==> src/rtl/pad_poll_sequencer.sv <==
// Latch/pulse poll sequencer for a serial shift-register button pad.
// Frames start on a periodic tick or on request and are published through valid/ready.
module pad_poll_sequencer #(
  parameter int NUM_BITS     = 8,
  parameter int POLL_PERIOD  = 833333,
  parameter int LATCH_CYCLES = 600,
  parameter int HALF_CYCLES  = 300
) (
  input  logic                clk,
  input  logic                rst,
  input  logic                data,
  input  logic                poll_req,
  output logic                latch,
  output logic                pulse,
  output logic [NUM_BITS-1:0] buttons,
  output logic                buttons_valid,
  input  logic                buttons_ready,
  output logic                busy,
  output logic                overrun
);

  localparam int CMAX = (LATCH_CYCLES > HALF_CYCLES) ? LATCH_CYCLES : HALF_CYCLES;
  localparam int CW   = (CMAX > 1) ? $clog2(CMAX) : 1;
  localparam int PW   = (POLL_PERIOD > 1) ? $clog2(POLL_PERIOD) : 1;
  localparam int BW   = (NUM_BITS > 1) ? $clog2(NUM_BITS) : 1;

  localparam logic [CW-1:0] LATCH_LAST = CW'(LATCH_CYCLES - 1);
  localparam logic [CW-1:0] HALF_LAST  = CW'(HALF_CYCLES - 1);
  localparam logic [PW-1:0] PERIOD_LAST = PW'(POLL_PERIOD - 1);
  localparam logic [BW-1:0] BIT_LAST   = BW'(NUM_BITS - 1);

  typedef enum logic [2:0] {IDLE, LATCH, LOW, HIGH, DONE} state_t;

  state_t              state;
  logic [1:0]          sync;
  logic [PW-1:0]       pcount;
  logic [CW-1:0]       cnt;
  logic [BW-1:0]       bidx;
  logic [NUM_BITS-1:0] sr;
  logic                pending;
  logic                tick;
  logic                trig;

  assign tick = (pcount == PERIOD_LAST);
  assign trig = tick || poll_req || pending;

  always_ff @(posedge clk) begin
    if (rst) begin
      state         <= IDLE;
      sync          <= 2'b11;
      pcount        <= '0;
      cnt           <= '0;
      bidx          <= '0;
      sr            <= '1;
      pending       <= 1'b0;
      latch         <= 1'b0;
      pulse         <= 1'b0;
      buttons       <= '1;
      buttons_valid <= 1'b0;
      busy          <= 1'b0;
      overrun       <= 1'b0;
    end else begin
      sync    <= {sync[0], data};
      pcount  <= tick ? '0 : pcount + 1'b1;
      overrun <= 1'b0;
      if (buttons_valid && buttons_ready) buttons_valid <= 1'b0;
      // Requests while a frame runs collapse into one deferred poll.
      if (state != IDLE && (tick || poll_req)) pending <= 1'b1;

      case (state)
        IDLE: begin
          if (trig) begin
            state   <= LATCH;
            latch   <= 1'b1;
            busy    <= 1'b1;
            pending <= 1'b0;
            cnt     <= '0;
          end
        end
        LATCH: begin
          if (cnt == LATCH_LAST) begin
            state <= LOW;
            latch <= 1'b0;
            cnt   <= '0;
            bidx  <= '0;
          end else begin
            cnt <= cnt + 1'b1;
          end
        end
        LOW: begin
          if (cnt == HALF_LAST) begin
            // Sample at the end of the low phase, the latest point the pad data is stable.
            sr  <= {sr[NUM_BITS-2:0], sync[1]};
            cnt <= '0;
            if (bidx == BIT_LAST) begin
              state <= DONE;
            end else begin
              state <= HIGH;
              pulse <= 1'b1;
            end
          end else begin
            cnt <= cnt + 1'b1;
          end
        end
        HIGH: begin
          if (cnt == HALF_LAST) begin
            state <= LOW;
            pulse <= 1'b0;
            bidx  <= bidx + 1'b1;
            cnt   <= '0;
          end else begin
            cnt <= cnt + 1'b1;
          end
        end
        DONE: begin
          state         <= IDLE;
          busy          <= 1'b0;
          buttons       <= sr;
          buttons_valid <= 1'b1;
          overrun       <= buttons_valid && !buttons_ready;
        end
        default: begin
          state <= IDLE;
          latch <= 1'b0;
          pulse <= 1'b0;
          busy  <= 1'b0;
        end
      endcase
    end
  end

endmodule

==> config.mk <==
export PLATFORM = asap7
export DESIGN_NAME = pad_poll_sequencer
export DESIGN_NICKNAME = d
export VERILOG_FILES = /design/src/rtl/pad_poll_sequencer.sv
export SDC_FILE = /design/constraint.sdc
export NUM_CORES = 1
export LEC_CHECK = 0
export BUFFER_PORTS_ARGS = -buffer_cell BUFx2_ASAP7_75t_R
export CORE_ASPECT_RATIO = 1.75
export CORE_MARGIN = 1
export CORE_UTILIZATION = 50
export CORNER = TC
export CTS_BUF_LIST = BUFx8_ASAP7_75t_R
export CTS_CLUSTER_DIAMETER = 40
export CTS_CLUSTER_SIZE = 28
export DETAILED_ROUTE_END_ITERATION = 10
export PLACE_DENSITY = 0.7
export RECOVER_POWER = 25
export SLEW_MARGIN = 20
export SYNTH_ARGS = -nofsm -noshare
export SYNTH_HDL_FRONTEND = slang
export SYNTH_SLANG_ARGS = --single-unit
==> constraint.sdc <==
# times in ps, capacitances in fF
create_clock -name clk -period 390 [get_ports clk]
set_clock_uncertainty 10 [all_clocks]
set_input_delay 19.5 -clock clk [delete_from_list [all_inputs] [get_ports clk]]
set_output_delay 19.5 -clock clk [all_outputs]
set_load 2 [all_outputs]
==> metrics.md <==
| Metric | Value |
|---|---|
| Outcome | `finished clean` |
| Fraction of layout cells with a size suffix above 1 | `27.87%` |
| WL final | `630 um` |
| Sequential share of the synthesized area | `between 40% and 50%` |
| Int Power | `0.0003490 W` |
| Core ar. | `78.37 um2` |
| Yosys warning count | `1` |
| Max VDD drop | `2.804 mV` |
| Fin Setup TNS | `0 ps` |
| Synth top cells by count | `DFFHQNx1, NAND2x1, INVx1` |
| Drt drc | `0` |
| Overall Global Routing Usage | `6.940%` |
| Syn nets | `320` |
| LEAKAGE | `41.94 nW` |
| Psw | `0.0001388 W` |
| Unrepaired setup endpoints after global routing | `no` |
| Fmax | `approximately 2800 MHz` |
| I/O pin cnt | `18` |
| Hold crit path type | `in2reg` |
| Mapped Avg Cell Area | `0.1289 um2` |
| Delay-heaviest family, CP | `simple AND/OR/NAND/NOR gates` |
| Max Buffers Root-to-Sink | `2` |
| Port bufs | `17` |
| Power Density | `~10000 nW/um2` |
| Crit Path Max Fanout | `6` |
| Final Hold Vio Count | `0` |
| CTS tree | `done` |
| Post-synth top area share | `between 40% and 50%` |
| Worst path bufs/invs | `0` |
| Die height | `about 14 um` |
| Post-Layout Cell Count | `434` |
| Routability cong. | `0.4994` |
| Max stage delay on crit path | `slightly below 70 ps` |
| Worst path most repeated cell | `OR5x1` |
| CP Capture Type | `flop` |
| Routed Antenna Nets | `0` |
| Max-cap violation count | `0` |
| P&R area growth vs syn | `15.19%` |
| Clock-pin slew on the worst setup and hold paths | `15 ps` |
| Num CTS Buffers | `9` |
| Number of synthesized register bits | `60` |
| Post-CTS setup buffer count | `0` |
| Vias | `2580` |
| Synth area leader | `DFFHQNx1` |
| Synth area leaders | `DFFHQNx1, NAND2x1, AND3x1, AO21x1, INVx1` |
| Clk Latency, worst-skew pair | `52 ps` |
| Wire per inst | `around 1.5 um` |
| CP Cell Sequence | `OR5x1 -> OR5x1 -> OR5x1 -> OR5x1 -> XNOR2x1 -> AND2x2` |
| Via density | `5.945` |
| First-pass DRT Iterations | `4` |
| Actual slew at the worst max-slew pin | `135.1 ps` |
| H-tree levels | `3` |
| Arrival time worst endpoint | `398 ps` |
| # setup viols final | `0` |
| DIE AREA | `122.7 um2` |
| Most used DFF post-synth | `DFFHQNx1` |
| Pin count of the biggest net entering global routing | `22` |
| Placed Cells | `414` |
| Most frequent cell after synthesis | `DFFHQNx1` |
| Headroom to the max-slew limit | `57.79%` |
| DRT iter0 DRCs | `55` |
| Setup CP Type | `reg2reg` |
| Clock tree root buffer cell | `BUFx8` |
| Cell Area, Synth | `40.61 um2` |
| HPWL Detailed | `455.8 um` |
| Clock Sinks | `60` |
| Die Wd | `approximately 8.8 um` |
| Tcrit/Tclk final | `92.62%` |
| Reg power frac | `42.5%` |
| Critical Path RT | `between 400 and 500 ps` |
| Power share of the combinational group | `21.7%` |
| Yosys cell types | `25` |
| Cells after Synth | `315` |
| Initial Utilization | `51.81%` |
| FFs w/ async S/R, synth | `0%` |
| Final net count | `~350` |
| Tmin final | `361.2 ps` |
| Vias in the first global route | `2628` |
| First-pass GRT wire length | `approximately 1100 um` |
| Total gr overflow | `0` |
| Highest-delay cell along the critical path | `OR5x1` |
| Max-slew violations | `0` |
| Sw Ratio | `28.46%` |
| Critical path startpoint category | `flop` |
| # rows | `43` |
| Clk pwr share | `35.8%` |
| Total power | `0.0004878 W` |
| Antenna diodes | `0` |
==> worst reg2reg max path, stage delays in order (launching register included) <==
cell      delay [ps]
DFFHQNx1          63
OR5x1             54
OR5x1             54
OR5x1             69
OR5x1             62
XNOR2x1           25
AND2x2            20
==> cell families after synthesis <==
logic type	synth area share (%)
xor+xnor	3.986
buf+inv	5.242
compound gates	12.93
flops	43.09
simple gates	34.76
==> power groups by stage <==
stage | clock [W] | sequential [W] | combinational, W
floorplan | 0 | 0.000212 | 0.0000915
global placement | 0 | 0.000213 | 0.000105
detailed placement | 0 | 0.000213 | 0.000105
CTS | 0.000177 | 0.000207 | 0.000106
global route | 0.000183 | 0.000208 | 0.000111
finish | 0.000175 | 0.000207 | 0.000106
==> registers in the layout (all words and copies together) (netlist names) <==
name,cells
sr,8
overrun,1
busy,1
pending,1
cnt,10
pulse,1
buttons_valid,1
bidx,3
buttons,8
latch,1
state,3
pcount,20
sync,2
==> layout by cell type, fill, tap and decap left out, drive strengths merged <==
| cell | n |
|---|---|
| NOR3 | 1 |
| OAI21 | 7 |
| AO211 | 1 |
| OR2 | 13 |
| AND4 | 6 |
| NOR2 | 11 |
| BUF | 38 |
| OR4 | 4 |
| NAND2 | 54 |
| AO21 | 21 |
| INV | 37 |
| AOI21 | 3 |
| DFFHQN | 60 |
| XNOR2 | 7 |
| AND5 | 4 |
| NAND3 | 1 |
| OR5 | 5 |
| AND3 | 30 |
| AO31 | 2 |
| AND2 | 15 |
| OA211 | 8 |
| XOR2 | 3 |
| OR3 | 11 |
| OA21 | 6 |
==> worst paths after layout <==
path / start / endpoint / slack (ps) / cells after the start
worst max-delay path: pcount[2] / pcount[19] / 29 / 6
worst min-delay path: buttons_ready / buttons_valid / 5 / 4
worst max register to register: pcount[2] / pcount[19] / 29 / 6
worst min register to register: sync[0] / sync[1] / 38 / 1
==> layout make-up <==
class	count	area [um2]
fill	452	31.59
multi-input combinational	213	20.98
sequential	60	17.50
tap	86	2.508
timing repair buffer	27	2.041
clock buffer	11	1.925
inverter	32	1.400
clock inverter	5	0.4228
==> through the flow <==
step | cell area [um2] | hold slack (ps) | utilization, % | worst slack, ps
3_3_place_gp | 44.15 | 36.34 | 56.33 | 32.27
5_1_grt | 46.77 | 5.105 | 59.68 | 22.78
6_report | 46.77 | 5.470 | 59.68 | 28.79
4_1_cts | 46.79 | 4.275 | 59.70 | 30.57
3_5_place_dp | 44.15 | 36.21 | 56.33 | 29.35
2_1_floorplan | 40.61 | 17.25 | - | 16.06
==> metal layers <==
layer	vias to the layer above	routed length (um)	track usage (%)
M7	-	0	0
M6	0	0	0
M5	0	20	3.607
M4	17	26	1.691
M3	67	344	15.26
M2	1387	238	13.07
M1	1109	-	-
==> timing repair <==
item | 4_1_cts | 5_1_grt
resized for setup | 0 | 0
hold endpoints to repair | 3 | 0
hold buffers | 4 | 0
No activity file was read; power rests on OpenSTA's default activity.
